This design was run with modified .lib files in place of the original ASAP7 PDK's. Gate delays, capacitances and power were changed (see the excerpt below), so these are not the results of the original ASAP7. The PDK's .lef, .gds and wire RC files are unchanged.

$ cat src/rtl/asi_arb.sv
`default_nettype none
// ============================================================================
//  Module   : asi_arb
//  Purpose  : Burst-level arbiter for NCH requesting channels. A grant is held
//             from the arbitration edge until the owner flags its final beat,
//             then the next winner is chosen with no idle cycle in between.
//             Winner selection is fixed priority, round-robin or weighted
//             round-robin (MODE 0/1/2), with an optional starvation override.
//  Ports    : usr_clk   - single clock, rising edge
//             usr_reset - synchronous active-high reset
//             req       - per-channel burst pending level
//             last      - per-channel final beat (only owner's bit is used)
//             weight    - per-channel burst quota for MODE 2 (WGT_W each)
//             gnt       - registered one-hot grant
//             gnt_idx   - registered binary index of the grant (0 when idle)
//             gnt_v     - registered "some channel granted"
//             starve    - registered per-channel starvation flag
//  Revision : 1.0 - initial release
// ============================================================================
module asi_arb #(
  parameter int NCH        = 2,
  parameter int MODE       = 1,
  parameter int WGT_W      = 4,
  parameter int STARVE_LIM = 0,
  parameter int IDXW       = ($clog2(NCH) > 1) ? $clog2(NCH) : 1
) (
  input  logic                   usr_clk,
  input  logic                   usr_reset,
  input  logic [NCH-1:0]         req,
  input  logic [NCH-1:0]         last,
  input  logic [NCH*WGT_W-1:0]   weight,
  output logic [NCH-1:0]         gnt,
  output logic [IDXW-1:0]        gnt_idx,
  output logic                   gnt_v,
  output logic [NCH-1:0]         starve
);

  typedef enum logic [0:0] {
    IDLE  = 1'b0,
    GRANT = 1'b1
  } state_t;

  state_t            state;
  state_t            state_nx;

  logic [IDXW-1:0]   ptr;
  logic [IDXW-1:0]   ptr_nx;
  logic [WGT_W-1:0]  credit [NCH];
  logic [WGT_W-1:0]  reload [NCH];

  logic [NCH-1:0]    starve_req;
  logic              owner_valid;
  logic              keep_owner;
  logic              regrant;
  logic [IDXW-1:0]   win;
  logic              arb;
  logic [NCH-1:0]    gnt_nx;
  logic [IDXW-1:0]   idx_nx;

  // Lowest-index set bit of a request vector.
  function automatic logic [IDXW-1:0] lowest(input logic [NCH-1:0] v);
    logic [IDXW-1:0] r;
    r = '0;
    for (int i = NCH - 1; i >= 0; i--) begin
      if (v[i]) r = IDXW'(i);
    end
    return r;
  endfunction

  // First set bit at or above position p, wrapping past the top channel.
  function automatic logic [IDXW-1:0] rr_pick(input logic [NCH-1:0] v,
                                              input logic [IDXW-1:0] p);
    logic            found;
    logic [IDXW-1:0] r;
    int              c;
    found = 1'b0;
    r     = '0;
    for (int k = 0; k < NCH; k++) begin
      c = (int'(p) + k) % NCH;
      if (!found && v[c]) begin
        found = 1'b1;
        r     = IDXW'(c);
      end
    end
    return r;
  endfunction

  // A zero quota would never let a channel be granted twice in a row anyway,
  // so it is treated as a quota of one burst.
  for (genvar i = 0; i < NCH; i++) begin : g_reload
    assign reload[i] = (weight[i*WGT_W +: WGT_W] == '0) ? WGT_W'(1)
                                                         : weight[i*WGT_W +: WGT_W];
  end

  // --------------------------------------------------------------------------
  // Winner selection
  // --------------------------------------------------------------------------
  always_comb begin
    starve_req  = starve & req;
    owner_valid = (state == GRANT);
    keep_owner  = (MODE == 2) && owner_valid && req[gnt_idx] &&
                  (credit[gnt_idx] > WGT_W'(1));
    regrant     = 1'b0;
    if (|starve_req) begin
      win = lowest(starve_req);
    end else if (MODE == 0) begin
      win = lowest(req);
    end else if (keep_owner) begin
      win     = gnt_idx;
      regrant = 1'b1;
    end else begin
      win = rr_pick(req, ptr);
    end
    ptr_nx = (int'(win) == NCH - 1) ? '0 : win + IDXW'(1);
  end

  // --------------------------------------------------------------------------
  // FSM: next state and next grant
  // --------------------------------------------------------------------------
  always_comb begin
    state_nx = state;
    gnt_nx   = gnt;
    idx_nx   = gnt_idx;
    arb      = 1'b0;
    case (state)
      IDLE: begin
        if (|req) begin
          arb      = 1'b1;
          state_nx = GRANT;
        end
      end
      GRANT: begin
        if (last[gnt_idx]) begin
          if (|req) begin
            arb = 1'b1;
          end else begin
            state_nx = IDLE;
            gnt_nx   = '0;
            idx_nx   = '0;
          end
        end
      end
      default: begin
        state_nx = IDLE;
        gnt_nx   = '0;
        idx_nx   = '0;
      end
    endcase
    if (arb) begin
      gnt_nx      = '0;
      gnt_nx[win] = 1'b1;
      idx_nx      = win;
    end
  end

  always_ff @(posedge usr_clk) begin
    if (usr_reset) state <= IDLE;
    else           state <= state_nx;
  end

  always_ff @(posedge usr_clk) begin
    if (usr_reset) begin
      gnt     <= '0;
      gnt_idx <= '0;
      gnt_v   <= 1'b0;
      ptr     <= '0;
    end else begin
      gnt     <= gnt_nx;
      gnt_idx <= idx_nx;
      gnt_v   <= |gnt_nx;
      if (arb) ptr <= ptr_nx;
    end
  end

  // Credits: only the outgoing owner's counter moves at an arbitration.
  // It is consumed on a re-grant and refilled when the owner gives way.
  always_ff @(posedge usr_clk) begin
    if (usr_reset) begin
      for (int i = 0; i < NCH; i++) credit[i] <= reload[i];
    end else if ((MODE == 2) && arb && owner_valid) begin
      if (regrant) credit[gnt_idx] <= credit[gnt_idx] - WGT_W'(1);
      else         credit[gnt_idx] <= reload[gnt_idx];
    end
  end

  // --------------------------------------------------------------------------
  // Starvation tracking
  // --------------------------------------------------------------------------
  if (STARVE_LIM > 0) begin : g_starve
    localparam int            CW  = ($clog2(STARVE_LIM + 1) > 1) ? $clog2(STARVE_LIM + 1) : 1;
    localparam logic [CW-1:0] LIM = CW'(STARVE_LIM);

    for (genvar i = 0; i < NCH; i++) begin : g_ch
      logic [CW-1:0] wait_cnt;
      logic [CW-1:0] wait_nx;
      logic          flag;

      // A channel winning on this edge counts as granted, so its flag drops
      // together with the grant rising and cannot win a second time.
      always_comb begin
        wait_nx = '0;
        if (req[i] && !gnt[i] && !gnt_nx[i]) begin
          wait_nx = (wait_cnt == LIM) ? LIM : wait_cnt + CW'(1);
        end
      end

      always_ff @(posedge usr_clk) begin
        if (usr_reset) begin
          wait_cnt <= '0;
          flag     <= 1'b0;
        end else begin
          wait_cnt <= wait_nx;
          flag     <= (wait_nx == LIM);
        end
      end

      assign starve[i] = flag;
    end
  end else begin : g_no_starve
    assign starve = '0;
  end

endmodule
`default_nettype wire
$ cat config.mk
export PLATFORM = asap7
export DESIGN_NAME = asi_arb
export DESIGN_NICKNAME = d
export VERILOG_FILES = /design/src/rtl/asi_arb.sv
export SDC_FILE = /design/constraint.sdc
export NUM_CORES = 1
export LEC_CHECK = 0
export BC_NLDM_LIB_FILES = /design/modified/asap7sc7p5t_AO_RVT_FF_nldm_211120.lib /design/modified/asap7sc7p5t_INVBUF_RVT_FF_nldm_220122.lib /design/modified/asap7sc7p5t_OA_RVT_FF_nldm_211120.lib /design/modified/asap7sc7p5t_SIMPLE_RVT_FF_nldm_211120.lib /design/modified/asap7sc7p5t_SEQ_RVT_FF_nldm_220123.lib
export CELL_PAD_IN_SITES_DETAIL_PLACEMENT = 2
export CELL_PAD_IN_SITES_GLOBAL_PLACEMENT = 2
export CORE_MARGIN = 1.5
export CORE_UTILIZATION = 27
export CORNER = BC
export DETAILED_ROUTE_END_ITERATION = 16
export DONT_BUFFER_PORTS = 1
export GPL_TIMING_DRIVEN = 0
export HOLD_SLACK_MARGIN = 3.0
export PLACE_DENSITY_LB_ADDON = 0.15
export SLEW_MARGIN = 25
export SYNTH_ARGS = -nofsm -noshare
export SYNTH_HDL_FRONTEND = slang
export SYNTH_SLANG_ARGS = --single-unit
export TNS_END_PERCENT = 20
$ cat constraint.sdc
# times in ps, capacitances in fF
create_clock -name usr_clk -period 82 [get_ports usr_clk]
set_input_delay 0 -clock usr_clk [delete_from_list [all_inputs] [get_ports usr_clk]]
set_output_delay 0 -clock usr_clk [all_outputs]
set_load 0.5 [all_outputs]
$ cat asap7_excerpts/config.mk
# From asap7/config.mk (excerpt)
# The design's config.mk overrides what is set with ?=.
export DONT_USE_CELLS          = *x1p*_ASAP7* *xp*_ASAP7*
export DONT_USE_CELLS          += SDF* ICG*
export MIN_ROUTING_LAYER       ?= M2
export MIN_CLK_ROUTING_LAYER   ?= M4
export MAX_ROUTING_LAYER       ?= M7
$ cat asap7_excerpts/tech.lef
# From asap7/lef/asap7_tech_1x_201209.lef (excerpt)
LAYER M2
  TYPE ROUTING ;
  DIRECTION HORIZONTAL ;
  WIDTH 0.018 ;
  PITCH 0.045 0.036 ;
END M2
LAYER M3
  TYPE ROUTING ;
  DIRECTION VERTICAL ;
  PITCH 0.036 ;
  WIDTH 0.018 ;
END M3
LAYER M4
  TYPE ROUTING ;
  DIRECTION HORIZONTAL ;
  PITCH 0.048 ;
  WIDTH 0.024 ;
END M4
LAYER M5
  TYPE ROUTING ;
  DIRECTION VERTICAL ;
  PITCH 0.048 ;
  WIDTH 0.024 ;
END M5
LAYER M6
  TYPE ROUTING ;
  DIRECTION HORIZONTAL ;
  PITCH 0.064 ;
  WIDTH 0.032 ;
END M6
LAYER M7
  TYPE ROUTING ;
  DIRECTION VERTICAL ;
  PITCH 0.064 ;
  WIDTH 0.032 ;
  TYPE ROUTING ;
  DIRECTION VERTICAL ;
END M7
# From asap7/lef/asap7sc7p5t_28_R_1x_220121a.lef (excerpt)
SITE asap7sc7p5t
  CLASS CORE ;
  SIZE 0.054 BY 0.270 ;
END asap7sc7p5t
$ cat asap7_excerpts/setRC.tcl
# From asap7/setRC.tcl (excerpt)
# Resistance in kohm and capacitance in fF, per um of wire. Final timing uses extracted values instead.
set_layer_rc -layer M2 -resistance 4.62311E-02 -capacitance 1.84542E-01
set_layer_rc -layer M3 -resistance 3.63251E-02 -capacitance 1.53955E-01
set_layer_rc -layer M4 -resistance 2.03083E-02 -capacitance 1.89434E-01
set_layer_rc -layer M5 -resistance 1.93005E-02 -capacitance 1.71593E-01
set_layer_rc -layer M6 -resistance 1.18619E-02 -capacitance 1.76146E-01
set_layer_rc -layer M7 -resistance 1.25311E-02 -capacitance 1.47030E-01
set_wire_rc -signal -resistance 3.23151E-02 -capacitance 1.73323E-01
set_wire_rc -clock -resistance 5.13971E-02 -capacitance 1.44549E-01
$ cat asap7_excerpts/modified/cells.lib
/* Modified .lib (not the original ASAP7 values) */
/* An excerpt, not the whole library; the values are the modified ones that the flow read. Cells:
   for some kinds of gate, the type with the most instances after synthesis of run 1. Some cells of
   the worst setup path after synthesis of run 1 are included. Some of that path's arcs have their
   delay table, with only the index points near the path's slews and loads. Of an arc's conditions,
   only those that set its delay on the path are kept. Further tables are examples, with their first
   few index points only. All files have the units and conditions of the first. Other cells,
   attributes and tables are omitted. */
/* /design/modified/asap7sc7p5t_AO_RVT_FF_nldm_211120.lib (modified) */
library (asap7sc7p5t_AO_RVT_FF_nldm_211120) {
  delay_model : table_lookup;
  capacitive_load_unit (1,ff);
  leakage_power_unit : "1pW";
  time_unit : "1ps";
  voltage_unit : "1V";
  nom_voltage : 0.77;
  lu_table_template (delay_template_7x7_x1) {
    variable_1 : input_net_transition;
    variable_2 : total_output_net_capacitance;
  }
  power_lut_template (power_template_7x7_x1) {
    variable_1 : input_transition_time;
    variable_2 : total_output_net_capacitance;
  }
  cell (AO211x2_ASAP7_75t_R) {
    area : 0.23328;
    pin (Y) {
      direction : output;
      function : "(A1 * A2) + (B) + (C)";
      timing () {
        related_pin : "B";
        timing_sense : positive_unate;
        timing_type : combinational;
        when : "(A1 * !A2 * !C)";
        cell_fall (delay_template_7x7_x1) {
          index_1 ("5, 10");
          index_2 ("1.44, 2.88, 5.76");
          values ( \
            "13.0349, 14.9592, 18.135", \
            "13.9147, 15.828, 19.0107" \
          );
        }
      }
    }
    pin (A1) {
      direction : input;
      capacitance : 0.879155;
    }
    pin (A2) {
      direction : input;
      capacitance : 0.833082;
    }
    pin (B) {
      direction : input;
      capacitance : 0.79533;
    }
    pin (C) {
      direction : input;
      capacitance : 0.830777;
    }
  }
  cell (AO21x1_ASAP7_75t_R) {
    area : 0.08748;
    pin (Y) {
      direction : output;
      function : "(A1 * A2) + (B)";
      timing () {
        related_pin : "A1";
        timing_sense : positive_unate;
        timing_type : combinational;
        cell_fall (delay_template_7x7_x1) {
          index_1 ("5, 10, 20");
          index_2 ("0.72, 1.44");
          values ( \
            "10.978, 12.6596", \
            "12.1272, 13.8079", \
            "14.3419, 16.0364" \
          );
        }
      }
    }
    pin (A1) {
      direction : input;
      capacitance : 0.545607;
    }
    pin (A2) {
      direction : input;
      capacitance : 0.558072;
    }
    pin (B) {
      direction : input;
      capacitance : 0.558327;
    }
  }
  cell (AO32x1_ASAP7_75t_R) {
    area : 0.11664;
    leakage_power () {
      value : 44.5771;
    }
    pin (Y) {
      direction : output;
      function : "(A1 * A2 * A3) + (B1 * B2)";
      internal_power () {
        related_pin : "B2";
        when : "(!A1 * !A2 * !A3 * B1)";
        rise_power (power_template_7x7_x1) {
          index_1 ("5, 10, 20");
          index_2 ("0.72, 1.44, 2.88");
          values ( \
            "0.0988965, 0.102494, 0.106577", \
            "0.0960822, 0.0994285, 0.10348", \
            "0.0933295, 0.0945493, 0.0991549" \
          );
        }
      }
    }
    pin (A1) {
      direction : input;
      capacitance : 0.489221;
    }
    pin (A2) {
      direction : input;
      capacitance : 0.413369;
    }
    pin (A3) {
      direction : input;
      capacitance : 0.455354;
    }
    pin (B1) {
      direction : input;
      capacitance : 0.4276;
    }
    pin (B2) {
      direction : input;
      capacitance : 0.389918;
    }
  }
}
/* /design/modified/asap7sc7p5t_INVBUF_RVT_FF_nldm_220122.lib (modified) */
library (asap7sc7p5t_INVBUF_RVT_FF_nldm_211120) {
  lu_table_template (delay_template_7x7_x1) {
    variable_1 : input_net_transition;
    variable_2 : total_output_net_capacitance;
  }
  power_lut_template (power_template_7x7_x1) {
    variable_1 : input_transition_time;
    variable_2 : total_output_net_capacitance;
  }
  cell (BUFx2_ASAP7_75t_R) {
    area : 0.0729;
    leakage_power () {
      value : 70.4527;
    }
    pin (Y) {
      direction : output;
      function : "A";
    }
    pin (A) {
      direction : input;
      capacitance : 0.461634;
    }
  }
  cell (BUFx6f_ASAP7_75t_R) {
    area : 0.1458;
    pin (Y) {
      direction : output;
      function : "A";
      timing () {
        related_pin : "A";
        timing_sense : positive_unate;
        timing_type : combinational;
        cell_fall (delay_template_7x7_x1) {
          index_1 ("5, 10");
          index_2 ("2.88, 5.76, 11.52");
          values ( \
            "10.2626, 11.6978, 14.1097", \
            "11.7613, 13.186, 15.6156" \
          );
        }
      }
    }
    pin (A) {
      direction : input;
      capacitance : 1.06653;
    }
  }
  cell (INVx1_ASAP7_75t_R) {
    area : 0.04374;
    leakage_power () {
      value : 13.6988;
    }
    pin (Y) {
      direction : output;
      function : "!A";
      timing () {
        related_pin : "A";
        timing_sense : negative_unate;
        timing_type : combinational;
        cell_rise (delay_template_7x7_x1) {
          index_1 ("5, 10, 20");
          index_2 ("0.72, 1.44, 2.88");
          values ( \
            "3.24328, 4.47649, 6.89132", \
            "4.16623, 5.52662, 7.93057", \
            "5.47239, 7.2794, 10.1268" \
          );
        }
      }
      internal_power () {
        related_pin : "A";
        rise_power (power_template_7x7_x1) {
          index_1 ("5, 10");
          index_2 ("0.72, 1.44, 2.88");
          values ( \
            "0.121769, 0.125411, 0.128399", \
            "0.117243, 0.119434, 0.121653" \
          );
        }
      }
    }
    pin (A) {
      direction : input;
      capacitance : 0.670042;
    }
  }
}
/* /design/modified/asap7sc7p5t_OA_RVT_FF_nldm_211120.lib (modified) */
library (asap7sc7p5t_OA_RVT_FF_nldm_211120) {
  lu_table_template (delay_template_7x7_x1) {
    variable_1 : input_net_transition;
    variable_2 : total_output_net_capacitance;
  }
  cell (OA211x2_ASAP7_75t_R) {
    area : 0.11664;
    leakage_power () {
      value : 53.8363;
    }
    pin (Y) {
      direction : output;
      function : "(A1 * B * C) + (A2 * B * C)";
      timing () {
        related_pin : "B";
        timing_sense : positive_unate;
        timing_type : combinational;
        when : "(A1 * A2 * C)";
        cell_fall (delay_template_7x7_x1) {
          index_1 ("5, 10");
          index_2 ("1.44, 2.88");
          values ( \
            "16.6211, 18.4924", \
            "17.6504, 19.5196" \
          );
        }
      }
    }
    pin (A1) {
      direction : input;
      capacitance : 0.438344;
    }
    pin (A2) {
      direction : input;
      capacitance : 0.462039;
    }
    pin (B) {
      direction : input;
      capacitance : 0.353984;
    }
    pin (C) {
      direction : input;
      capacitance : 0.362281;
    }
  }
}
/* /design/modified/asap7sc7p5t_SIMPLE_RVT_FF_nldm_211120.lib (modified) */
library (asap7sc7p5t_SIMPLE_RVT_FF_nldm_250407) {
  lu_table_template (delay_template_7x7) {
    variable_1 : input_net_transition;
    variable_2 : total_output_net_capacitance;
  }
  cell (AND2x2_ASAP7_75t_R) {
    area : 0.08748;
    cell_leakage_power : 74.9394;
    leakage_power () {
      value : 74.9394;
    }
    pin (Y) {
      direction : output;
      function : "(A * B)";
      timing () {
        related_pin : "A";
        timing_sense : positive_unate;
        timing_type : combinational;
        cell_fall (delay_template_7x7) {
          index_1 ("5, 10");
          index_2 ("1.44, 2.88");
          values ( \
            "8.87334, 10.2271", \
            "9.89388, 11.2477" \
          );
        }
      }
    }
    pin (A) {
      direction : input;
      capacitance : 0.475043;
    }
    pin (B) {
      direction : input;
      capacitance : 0.484689;
    }
  }
  cell (NAND2x1_ASAP7_75t_R) {
    area : 0.08748;
    cell_leakage_power : 29.2091;
    leakage_power () {
      value : 29.2091;
    }
    pin (Y) {
      direction : output;
      function : "(!A) + (!B)";
      timing () {
        related_pin : "A";
        timing_sense : negative_unate;
        timing_type : combinational;
        cell_rise (delay_template_7x7) {
          index_1 ("5, 10, 20");
          index_2 ("0.72, 1.44");
          values ( \
            "4.96316, 6.24461", \
            "6.01215, 7.30125", \
            "7.86835, 9.40218" \
          );
        }
      }
    }
    pin (A) {
      direction : input;
      capacitance : 0.884764;
    }
    pin (B) {
      direction : input;
      capacitance : 0.886051;
    }
  }
  cell (NOR2x1_ASAP7_75t_R) {
    area : 0.08748;
    cell_leakage_power : 30.7348;
    leakage_power () {
      value : 30.7348;
    }
    pin (Y) {
      direction : output;
      function : "(!A * !B)";
      timing () {
        related_pin : "A";
        timing_sense : negative_unate;
        timing_type : combinational;
        cell_rise (delay_template_7x7) {
          index_1 ("5, 10, 20");
          index_2 ("0.72, 1.44");
          values ( \
            "4.8051, 6.14292", \
            "5.6682, 7.04872", \
            "6.78015, 8.42611" \
          );
        }
      }
    }
    pin (A) {
      direction : input;
      capacitance : 0.926024;
    }
    pin (B) {
      direction : input;
      capacitance : 0.938561;
    }
  }
  cell (TIELOx1_ASAP7_75t_R) {
    area : 0.04374;
    cell_leakage_power : 0.712171;
    leakage_power () {
      value : 0.712171;
    }
    pin (L) {
      direction : output;
      function : "0";
    }
  }
}
/* /design/modified/asap7sc7p5t_SEQ_RVT_FF_nldm_220123.lib (modified) */
library (asap7sc7p5t_SEQ_RVT_FF_nldm_220123) {
  lu_table_template (delay_template_7x7) {
    variable_1 : input_net_transition;
    variable_2 : total_output_net_capacitance;
  }
  power_lut_template (passive_power_template_7x1) {
    variable_1 : input_transition_time;
  }
  cell (DFFHQNx1_ASAP7_75t_R) {
    area : 0.2916;
    leakage_power () {
      value : 63.2932;
    }
    pin (QN) {
      direction : output;
      function : "IQN";
      timing () {
        related_pin : "CLK";
        timing_sense : non_unate;
        timing_type : rising_edge;
        cell_fall (delay_template_7x7) {
          index_1 ("5, 10, 20");
          index_2 ("0.72, 1.44, 2.88");
          values ( \
            "16.4327, 18.2524, 21.1984", \
            "17.2105, 19.0317, 21.9784", \
            "18.5951, 20.4169, 23.3605" \
          );
        }
      }
    }
    pin (CLK) {
      direction : input;
      capacitance : 0.433268;
      internal_power () {
        when : "(!D * !QN)";
        fall_power (passive_power_template_7x1) {
          index_1 ("5, 10, 20");
          values ( \
            "0.635046, 0.62992, 0.625358" \
          );
        }
      }
    }
    pin (D) {
      direction : input;
      capacitance : 0.51572;
    }
    ff (IQN,IQNN) {
      clocked_on : "CLK";
      next_state : "!D";
    }
  }
}
The following results are with the modified .lib, not the original.
### The excerpt's cells in the synthesized netlist of run 1

Cells by type:

| library cell | count | total area (sq um) |
|---|---|---|
| INVx1 | 7 | 0.306 |
| DFFHQNx1 | 6 | 1.750 |
| AO32x1 | 3 | 0.350 |
| AND2x2 | 3 | 0.262 |
| NAND2x1 | 3 | 0.262 |
| AO21x1 | 2 | 0.175 |
| BUFx2 | 2 | 0.146 |
| AO211x2 | 1 | 0.233 |
| BUFx6f | 1 | 0.146 |
| OA211x2 | 1 | 0.117 |
| NOR2x1 | 1 | 0.087 |
| TIELOx1 | 1 | 0.044 |
| types not in the excerpt (4) | 5 | 0.481 |
| total | 36 | 4.359 |

### Cell delays on the worst setup path before layout of run 1

Ideal clock, no wire load.

| start of the path | value |
|---|---|
| path type | register -> register |
| clock arrival at the launching flip-flop | 0.0 ps |

Arc by arc:

| library cell | timing arc | edge in and out | input transition (ps) | load (fF) | arc delay (ps) | output arrival (ps) |
|---|---|---|---|---|---|---|
| DFFHQNx1 | CLK -> QN | rise -> fall | 0.0 | 1.76 | 18.1 | 18.1 |
| AND2x2 | A -> Y | fall -> fall | 9.7 | 0.80 | 9.2 | 27.3 |
| AO211x2 | B -> Y | fall -> fall | 3.5 | 4.46 | 16.4 | 43.8 |
| AO21x1 | A1 -> Y | fall -> fall | 11.6 | 0.35 | 11.6 | 55.4 |
| OA211x2 | B -> Y | fall -> fall | 4.2 | 1.06 | 16.0 | 71.4 |
| BUFx6f | A -> Y | fall -> fall | 6.7 | 0.51 | 9.6 | 81.0 |

| end of the path | value |
|---|---|
| arrival time | 81.0 ps |
| data required time | 79.9 ps |
| slack | -1.1 ps |

The following results are with the modified .lib, not the original.
==> out/results.ini, run 1 <==
[power]
cellPowerDensity_nw_per_um2=42310
irDropWorstVdd_v=0.005111
p_leak_uw=0.001763

[placed_design]
globalplace.congestion=0.5039
dp_cells=65
io_buffers=0
post-place-ws_ps=-3.832
dp_hpwl_um=78.90

[worst_setup_path]
worstPathArrival_ps=93
cp_slowest_cell=DFFHQNx1
worstSetupEndpointType=register
startpoint_type=register
rrSetupSlack_ps=5
cpMostUsedCell=AND2x2
critPathMaxStageDelay_ps=20
crit_chain=AND2x2 > AO211x2 > AND2x2 > AO32x1
r2r_end=gnt_v
crit_required_ps=99
critical_path.top_delay_family=compound AO/OA/AOI/OAI gates
critPathLaunch=gnt_idx
path_class=reg2reg
crit_fanout=6
critPathBufInv=0
reg2reg_depth=4
rr_startpoint=gnt_idx

[run_status]
status=finished, final reports clean

[clock_tree]
cts-root-buf=BUFx2
h-tree-depth=1
clock_sinks=6
cts_buffer_depth=2
clk_pin_slew_worst_paths_ps=8
clock_latency_ps=22
cts_tree=done
cts_made_buffers=3

[floorplanning]
num_rows=14
core_um2=15.10
dieWidth_um=7.018
io_pins=20
start_util_pct=28.86
die-area_um2=49.25
dieHeight_um=7.018

[run]
maxCapViolCount=0

[grt]
grt_overflow=0
grt_max_degree=7
grt_usage_pct=3.018
grt_pass1_vias=385
grt_pass1_wl_um=171

[sta]
rsz0062_at_grt=no
fmax_ghz=13.07
hold_violations=0
relSlewSlack_pct=95.00
worstMarginPinSlew_ps=15.99
final_max_slew_viol_count=0
setup_viol=0
fin_skew_ps=0.8350
period_needed_ps=76.51
period_share_pct=93.30
post-route-worst-setup-slack_ps=5.494

[hold_path]
holdPathEnd=owner_valid
worstHoldPathCells=4
hp-start=usr_reset
min_path_type=in2reg

[route]
routed_via_density=4.263
vias=324
routed_wl_um=105
route.detailed.drc=0
routedWlPerCell_um=1.382
drtIter0Drc=3
drt_pass1_iterations=3
ant_nets=0

[synth]
ys_top_cells_by_area=DFFHQNx1, AO32x1, INVx1, AND2x2, NAND2x1
yosysTopAreaCell=DFFHQNx1
synth_top_area_share_pct=40.13
yosysSeqAreaShare_pct=40.13
synthCells=36
synth-warning-count=1
synth_cell_types=16
postSynthAreaPerCell_um2=0.1211
ys_ff_latch=6
synthesis.area_um2=4.359

[final_layout]
fin_cells=76
num_antenna_cells=0
n_fill_cell=105
area_growth_pct=36.80
drive_gt1_share_pct=43.75
fin_nets=64

area by class of cell:
class | count | area (um2) | area share, %
buffer | 2 | 0.1458 | 2.445
tap | 28 | 0.8165 | 13.69
tie | 2 | 0.08748 | 1.467
inverter | 8 | 0.3645 | 6.112
multi-input combinational | 18 | 1.910 | 32.03
clock buffer | 3 | 0.2187 | 3.667
sequential | 6 | 1.750 | 29.34
timing repair buffer | 9 | 0.6707 | 11.25
where the power goes:
group	total [uW]	switching, uW	internal, uW
Clock	84.1	35.0	49.0
Sequential	115	6.67	109
Combinational	53.1	25.4	27.7
worst max-delay path by stage:
| stage | slack [ps] | cells past startpoint | end |
|---|---|---|---|
| global placement | -4 | 5 | gnt_idx |
| floorplan | -1 | 5 | gnt_idx |
| global route | 3 | 4 | gnt[1] |
| detailed placement | -4 | 5 | gnt_idx |
| CTS | 0.2 | 5 | ptr |
| finish | 5 | 4 | gnt_v |
sequential cells by signal, summed over array words and instances (netlist names):
name,flops
gnt,2
owner_valid,1
gnt_idx,1
gnt_v,1
ptr,1
metrics by stage:
step           hold slack, ps  utilization [%]  TNS [ps]  total power, uW  area (um2)
2_1_floorplan          -1.884                -    -1.088            156.9       4.403
3_3_place_gp           -1.693            34.56    -3.963            161.1       5.220
3_5_place_dp           -1.694            34.56    -3.832            162.5       5.220
4_1_cts                 5.225            40.44         0            257.9       6.109
5_1_grt                 6.568            39.48         0            262.6       5.963
6_report                5.550            39.48         0            252.3       5.963
Yosys cell counts, drive strengths merged:
master,instances
AO32,3
NOR2,1
AOI21,2
AO21,2
BUF,3
OA211,1
DFFHQN,6
TIELO,1
OA21,1
AND2,3
AND3,1
INV,8
NAND2,3
AO211,1
cells in the final DEF, fill, tap and decap left out, drive strengths merged:
| master | instances |
|---|---|
| INV | 8 |
| TIELO | 2 |
| BUF | 14 |
| AO21 | 2 |
| NAND2 | 3 |
| DFFHQN | 6 |
| NOR2 | 1 |
| AO32 | 3 |
| AO211 | 1 |
| AND2 | 3 |
| AOI21 | 2 |
| AND3 | 1 |
| OA211 | 1 |
| OA21 | 1 |
what timing repair did:
action,in CTS,in global routing
gates resized for setup,1,0
hold buffers,8,0
endpoints found under the hold margin,6,0
setup buffers,2,0
setup endpoints to repair,1,1
pin swaps,3,0
cell families (layout without fill, tap and decap cells):
logic type / after synthesis / in the layout / synth area share (%)
other: 1 / 2 / 1.003
AO/OA/AOI/OAI: 10 / 10 / 27.76
AND/OR/NAND/NOR: 8 / 8 / 16.05
flip-flops: 6 / 6 / 40.13
buffers and inverters: 11 / 22 / 15.05
worst min-delay path, stage by stage:
cell     delay (ps)
BUFx2             9
BUFx2            10
BUFx2            10
AOI21x1           4
routing by layer:
| layer | track usage [%] | wire (um) | up-vias |
|---|---|---|---|
| M1 | - | - | 137 |
| M2 | 4.041 | 32 | 161 |
| M3 | 6.390 | 52 | 17 |
| M4 | 2.353 | 12 | 9 |
| M5 | 2.139 | 8 | 0 |
| M6 | 0 | 0 | 0 |
| M7 | 0 | 0 | - |
Note: power is estimated with default switching activity, not from simulation.
==> run 2, diff against run 1 <==
--- a/config.mk
+++ b/config.mk
@@ -7,10 +7,8 @@
 export LEC_CHECK = 0
 export BC_NLDM_LIB_FILES = /design/modified/asap7sc7p5t_AO_RVT_FF_nldm_211120.lib /design/modified/asap7sc7p5t_INVBUF_RVT_FF_nldm_220122.lib /design/modified/asap7sc7p5t_OA_RVT_FF_nldm_211120.lib /design/modified/asap7sc7p5t_SIMPLE_RVT_FF_nldm_211120.lib /design/modified/asap7sc7p5t_SEQ_RVT_FF_nldm_220123.lib
-export CELL_PAD_IN_SITES_DETAIL_PLACEMENT = 2
-export CELL_PAD_IN_SITES_GLOBAL_PLACEMENT = 2
-export CORE_MARGIN = 1.5
-export CORE_UTILIZATION = 27
+export CORE_AREA = 1.5 1.5 5.6 5.8
 export CORNER = BC
 export DETAILED_ROUTE_END_ITERATION = 16
+export DIE_AREA = 0 0 7.1 7.3
 export DONT_BUFFER_PORTS = 1
 export GPL_TIMING_DRIVEN = 0
--- a/constraint.sdc
+++ b/constraint.sdc
@@ -3,3 +3,3 @@
 set_input_delay 0 -clock usr_clk [delete_from_list [all_inputs] [get_ports usr_clk]]
 set_output_delay 0 -clock usr_clk [all_outputs]
-set_load 0.5 [all_outputs]
+set_load 2 [all_outputs]
The following results are with the modified .lib, not the original.
==> run 2 against run 1 <==
The run now ends with setup timing unresolved. Combinational power rose by 16%. Critical path type unchanged. Flip-flop and latch count unchanged. Maximum frequency shrank 6.8%. Worst hold slack got worse by 0.32 ps. Via count is 4.3% higher. Highest routed layer unchanged.
==> out/results.ini, run 2 (synthesis gave the netlist of run 1 again) <==
[route]
routed_via_density=4.278
vias=338
ant_nets=0
routed_wl_um=85
routedWlPerCell_um=1.076
drtIter0Drc=2
route.detailed.drc=0
drt_pass1_iterations=2

[sta]
period_needed_ps=82.07
period_share_pct=100.1
hold_violations=0
fin_skew_ps=0.6047
setup_viol=1
relSlewSlack_pct=95.43
post-route-worst-setup-slack_ps=-0.06658
final_max_slew_viol_count=0
rsz0062_at_grt=yes
worstMarginPinSlew_ps=14.61
fmax_ghz=12.19
finalSetupTns_ps=-0.06658
holdWs_ps=5.225

[floorplanning]
num_rows=15
start_util_pct=26.58
core_um2=16.40
dieWidth_um=7.100
io_pins=20
die-area_um2=51.83
dieHeight_um=7.300

[clock_tree]
cts-root-buf=BUFx2
clock_sinks=6
cts_buffer_depth=2
clk_pin_slew_worst_paths_ps=7
cts_made_buffers=3
clock_latency_ps=22
cts_tree=done
h-tree-depth=1

[power]
cellPowerDensity_nw_per_um2=42160
irDropWorstVdd_v=0.007661
total_power_uw=260.0
p_leak_uw=0.001926

[grt]
grt_usage_pct=2.462
grt_overflow=0
grt_pass1_vias=363
grt_pass1_wl_um=144
grt_max_degree=6

[hold_path]
min_path_type=in2reg
hp-start=last[1]

[final_layout]
drive_gt1_share_pct=44.90
final_common_cell=BUFx2
ff_latch_area_um2=1.750
fin_area_um2=6.167
multi_input_comb_area_um2=1.910
final_cell_mix=BUFx2, INVx1, DFFHQNx1
area_growth_pct=41.49
n_fill_cell=101
largest_reg_flops=2
fin_nets=65
num_antenna_cells=0
top_register=gnt

[worst_setup_path]
critPathMaxStageDelay_ps=19
cp_slowest_cell=DFFHQNx1
crit_fanout=4
crit_required_ps=99
crit_chain=INVx2 > AO211x2 > BUFx6f > AND3x1 > OA21x2
critPathBufInv=2
worstSetupEndpointType=register
path_class=reg2reg
critical_path.top_delay_family=compound AO/OA/AOI/OAI gates
critPathLaunch=gnt_idx
worstPathArrival_ps=99
rr_startpoint=gnt_idx
startpoint_type=register

[placed_design]
dp_hpwl_um=65.70
post-place-ws_ps=-3.599
globalplace.congestion=0.4583
place_area_um2=5.278
io_buffers=0

[run_status]
failed_checks=setup timing
status=finished, violations left

[run]
maxCapViolCount=0

-- run 2: changes by cell type in the layout (fill, tap and decap cells not counted) --
cell and change:
BUFx6f +1
-- run 2: area by class of cell --
class / instances / share of cell area, %
multi-input combinational: 18 / 30.97
sequential: 6 / 28.37
tap: 30 / 14.18
timing repair buffer: 10 / 13.24
clock buffer: 3 / 3.546
buffer: 2 / 2.364
tie: 2 / 1.418
inverter: 8 / 5.910
-- run 2: worst paths after layout --
| path | slack (ps) | end | cells past startpoint |
|---|---|---|---|
| worst max-delay path | -0.07 | ptr | 5 |
| worst min-delay path | 5 | gnt_v | 3 |
| worst max register to register | -0.07 | ptr | 5 |
| worst min register to register | 29 | ptr | 2 |
-- run 2: metal layers --
| metal | routed length (um) | part of all wire, % | track usage, % |
|---|---|---|---|
| M2 | 32 | 38 | 3.711 |
| M3 | 35 | 41 | 4.666 |
| M4 | 7 | 8.2 | 1.541 |
| M5 | 9 | 11 | 2.375 |
| M6 | 0 | 0 | 0 |
| M7 | 0 | 0 | 0 |
-- run 2: tightest hold or removal path: stages --
cell	delay, ps
AO211x2	14
AND2x2	9
AO32x1	9
-- run 2: through the flow --
stage | std cells | util (%)
finish | 79 | 37.60
global route | 79 | 37.60
CTS | 80 | 38.13
detailed placement | 67 | 32.18
global placement | 67 | 32.18
floorplan | 37 | -
-- run 2: report_power, final --
| part | switching, uW | internal (uW) |
|---|---|---|
| clock network | 34.6 | 49.0 |
| logic | 30.0 | 31.5 |
| registers | 6.36 | 109 |
| total | 71.0 | 189 |
-- run 2: repair_timing --
action / CTS / global route
hold buffers: 8 / 0
endpoints found under the setup margin: 1 / 2
endpoints found under the hold margin: 5 / 0
setup buffers: 2 / 0
pin swaps: 3 / 5
resized for setup: 0 / 2
==> run 3, diff against run 2 <==
Settings changed: ABC_AREA from default to 1.
The following results are with the modified .lib, not the original.
==> run 3 against run 2 <==
Sequential share of layout area is 3.2 points lower. The run now ends clean. Largest cell class unchanged. Clock skew is essentially flat. Non-clock buffer count rose by 1. Clock-buffer cell count is the same. Final cell count is 13% higher. Combinational power is 9.6% higher. Critical path depth increased by 2. Clock power is 3.3% lower. Sequential power is essentially flat. Critical path type unchanged.
==> out/results.ini, run 3 <==
[power]
cellPowerDensity_nw_per_um2=37710
p_leak_uw=0.002023
irDropWorstVdd_v=0.008110

[route]
routed_via_density=3.944
ant_nets=0
drt_pass1_iterations=1
routed_wl_um=79
wl_m2_um=28
wl_m4_um=5
routedWlPerCell_um=0.8876
m3_length_um=37
route.detailed.drc=0
vias=351
drtIter0Drc=0

[worst_setup_path]
rrSetupSlack_ps=3
worstSetupEndpointType=register
rr_startpoint=gnt_idx
reg2reg_depth=7
worstPathArrival_ps=96
path_class=reg2reg
crit_required_ps=99
crit_fanout=5
startpoint_type=register
r2r_end=gnt[1]

[synth]
synthXorXnorAreaFrac_pct=0
ys_top_cells_by_area=DFFHQNx1, AOI21x1, OAI21x1, NAND2x2, INVx1
synthesis.area_um2=5.016
postSynthAreaPerCell_um2=0.1140
ys_ff_latch=6
yosysSeqAreaShare_pct=34.88
yosysTopAreaCell=DFFHQNx1
synth_cell_types=14
synth-warning-count=1
synth_comb_area_leader=compound AO/OA/AOI/OAI gates
synthFlopType=DFFHQNx1
synth-simple-area-share_pct=22.09
synth_fa_ha_area_share_pct=0
synthCells=44
synth-async-reset-ratio_pct=0
yosysMostFrequentCell=INVx1
synth_top_cells_by_count=INVx1, DFFHQNx1, AOI21x1, INVx2, OAI21x1
synth_top_area_share_pct=34.88
synth_compound_gate_area_share_pct=25.00

[floorplanning]
dieWidth_um=7.100
io_pins=20
dieHeight_um=7.300
num_rows=15
die-area_um2=51.83
core_um2=16.40
start_util_pct=30.58

[final_layout]
fin_util_pct=42.40
largest_reg_flops=2
area_growth_pct=38.65
final_common_cell=BUFx2
num_antenna_cells=0
ff_latch_area_um2=1.750
fin_nets=75
fin_cells=89
fin_area_um2=6.955
drive_gt1_share_pct=47.46
multi_input_comb_area_um2=2.362
top_register=gnt
n_fill_cell=104
final_cell_mix=BUFx2, INVx1, DFFHQNx1

[sta]
final_max_slew_viol_count=0
fmax_ghz=12.70
fin_skew_ps=0.6098
rsz0062_at_grt=no
hold_violations=0
finalSetupTns_ps=0
period_share_pct=96.05
worstMarginPinSlew_ps=16.57
relSlewSlack_pct=94.82
setup_viol=0
period_needed_ps=78.76

[clock_tree]
cts_tree=done
cts_resized=0
h-tree-depth=1
cts_made_buffers=3
cts-root-buf=BUFx2
cts_buffer_depth=2
clock_sinks=6
clock_latency_ps=22
clk_pin_slew_worst_paths_ps=7

[placed_design]
dp_cells=75
io_buffers=0
globalplace.congestion=0.4660
dp_hpwl_um=68.70
place_area_um2=5.934

[grt]
grt_pass1_wl_um=145
grt_overflow=0
grt_max_degree=6
grt_pass1_vias=384
grt_usage_pct=2.321

[hold_path]
min_path_type=in2reg
holdPathEnd=gnt[0]
worstHoldPathCells=5
hp-start=usr_reset

[run]
maxCapViolCount=0

[run_status]
status=finished, final reports clean

## run 3: critical path, stage by stage (launching register included)
cell and delay, ps:
DFFHQNx1 23, INVx4 6, NAND2x2 5, NAND2x2 8, AND2x4 9, OAI21x1 7, INVx2 3, BUFx2 10
## run 3: worst max path at each step
| stage | from | to | slack (ps) | cells after the start |
|---|---|---|---|---|
| finish | gnt_idx | gnt[1] | 3 | 7 |
| global route | gnt_idx | gnt_v | 0.1 | 8 |
| CTS | gnt_idx | gnt_v | 3 | 8 |
| detailed placement | gnt_idx | gnt_v | 10 | 6 |
| global placement | gnt_idx | gnt_v | 10 | 6 |
| floorplan | gnt_idx | gnt_v | 13 | 6 |
## run 3: cell families after synthesis
kind of cell	after synthesis
DFF	6
buffers and inverters	16
other	1
and+or+nand+nor	10
AOI/OAI and AO/OA	11
## run 3: metal layers
layer | vias up | part of all wire (%) | track usage, %
M1 | 154 | - | -
M3 | 14 | 47 | 4.603
M4 | 11 | 6.3 | 1.379
M7 | - | 0 | 0
M6 | 0 | 0 | 0
M5 | 0 | 8.9 | 1.781
M2 | 172 | 35 | 3.714
## run 3: area by class of cell
type,instances,share of cell area (%)
sequential,6,25.16
tap,30,12.58
clock buffer,3,3.145
timing repair buffer,11,11.53
multi-input combinational,21,33.96
tie,2,1.258
inverter,14,10.27
buffer,2,2.096
## run 3: stage by stage
stage	setup slack, ps	total power, uW	hold WS (ps)
3_3_place_gp	10.41	168.3	-1.622
6_report	3.238	262.3	6.856
5_1_grt	0.1199	273.6	7.569
4_1_cts	3.158	264.9	6.827
2_1_floorplan	13.27	164.3	-1.884
3_5_place_dp	9.842	168.4	-1.490
## run 3: power by group
group / switching [uW] / internal, uW
registers: 6.45 / 108
logic: 38.5 / 28.8
clock network: 31.9 / 48.9
## run 3: what timing repair did
item	4_1_cts	5_1_grt
setup buffers	0	0
hold buffers	11	0
hold endpoints to repair	6	0
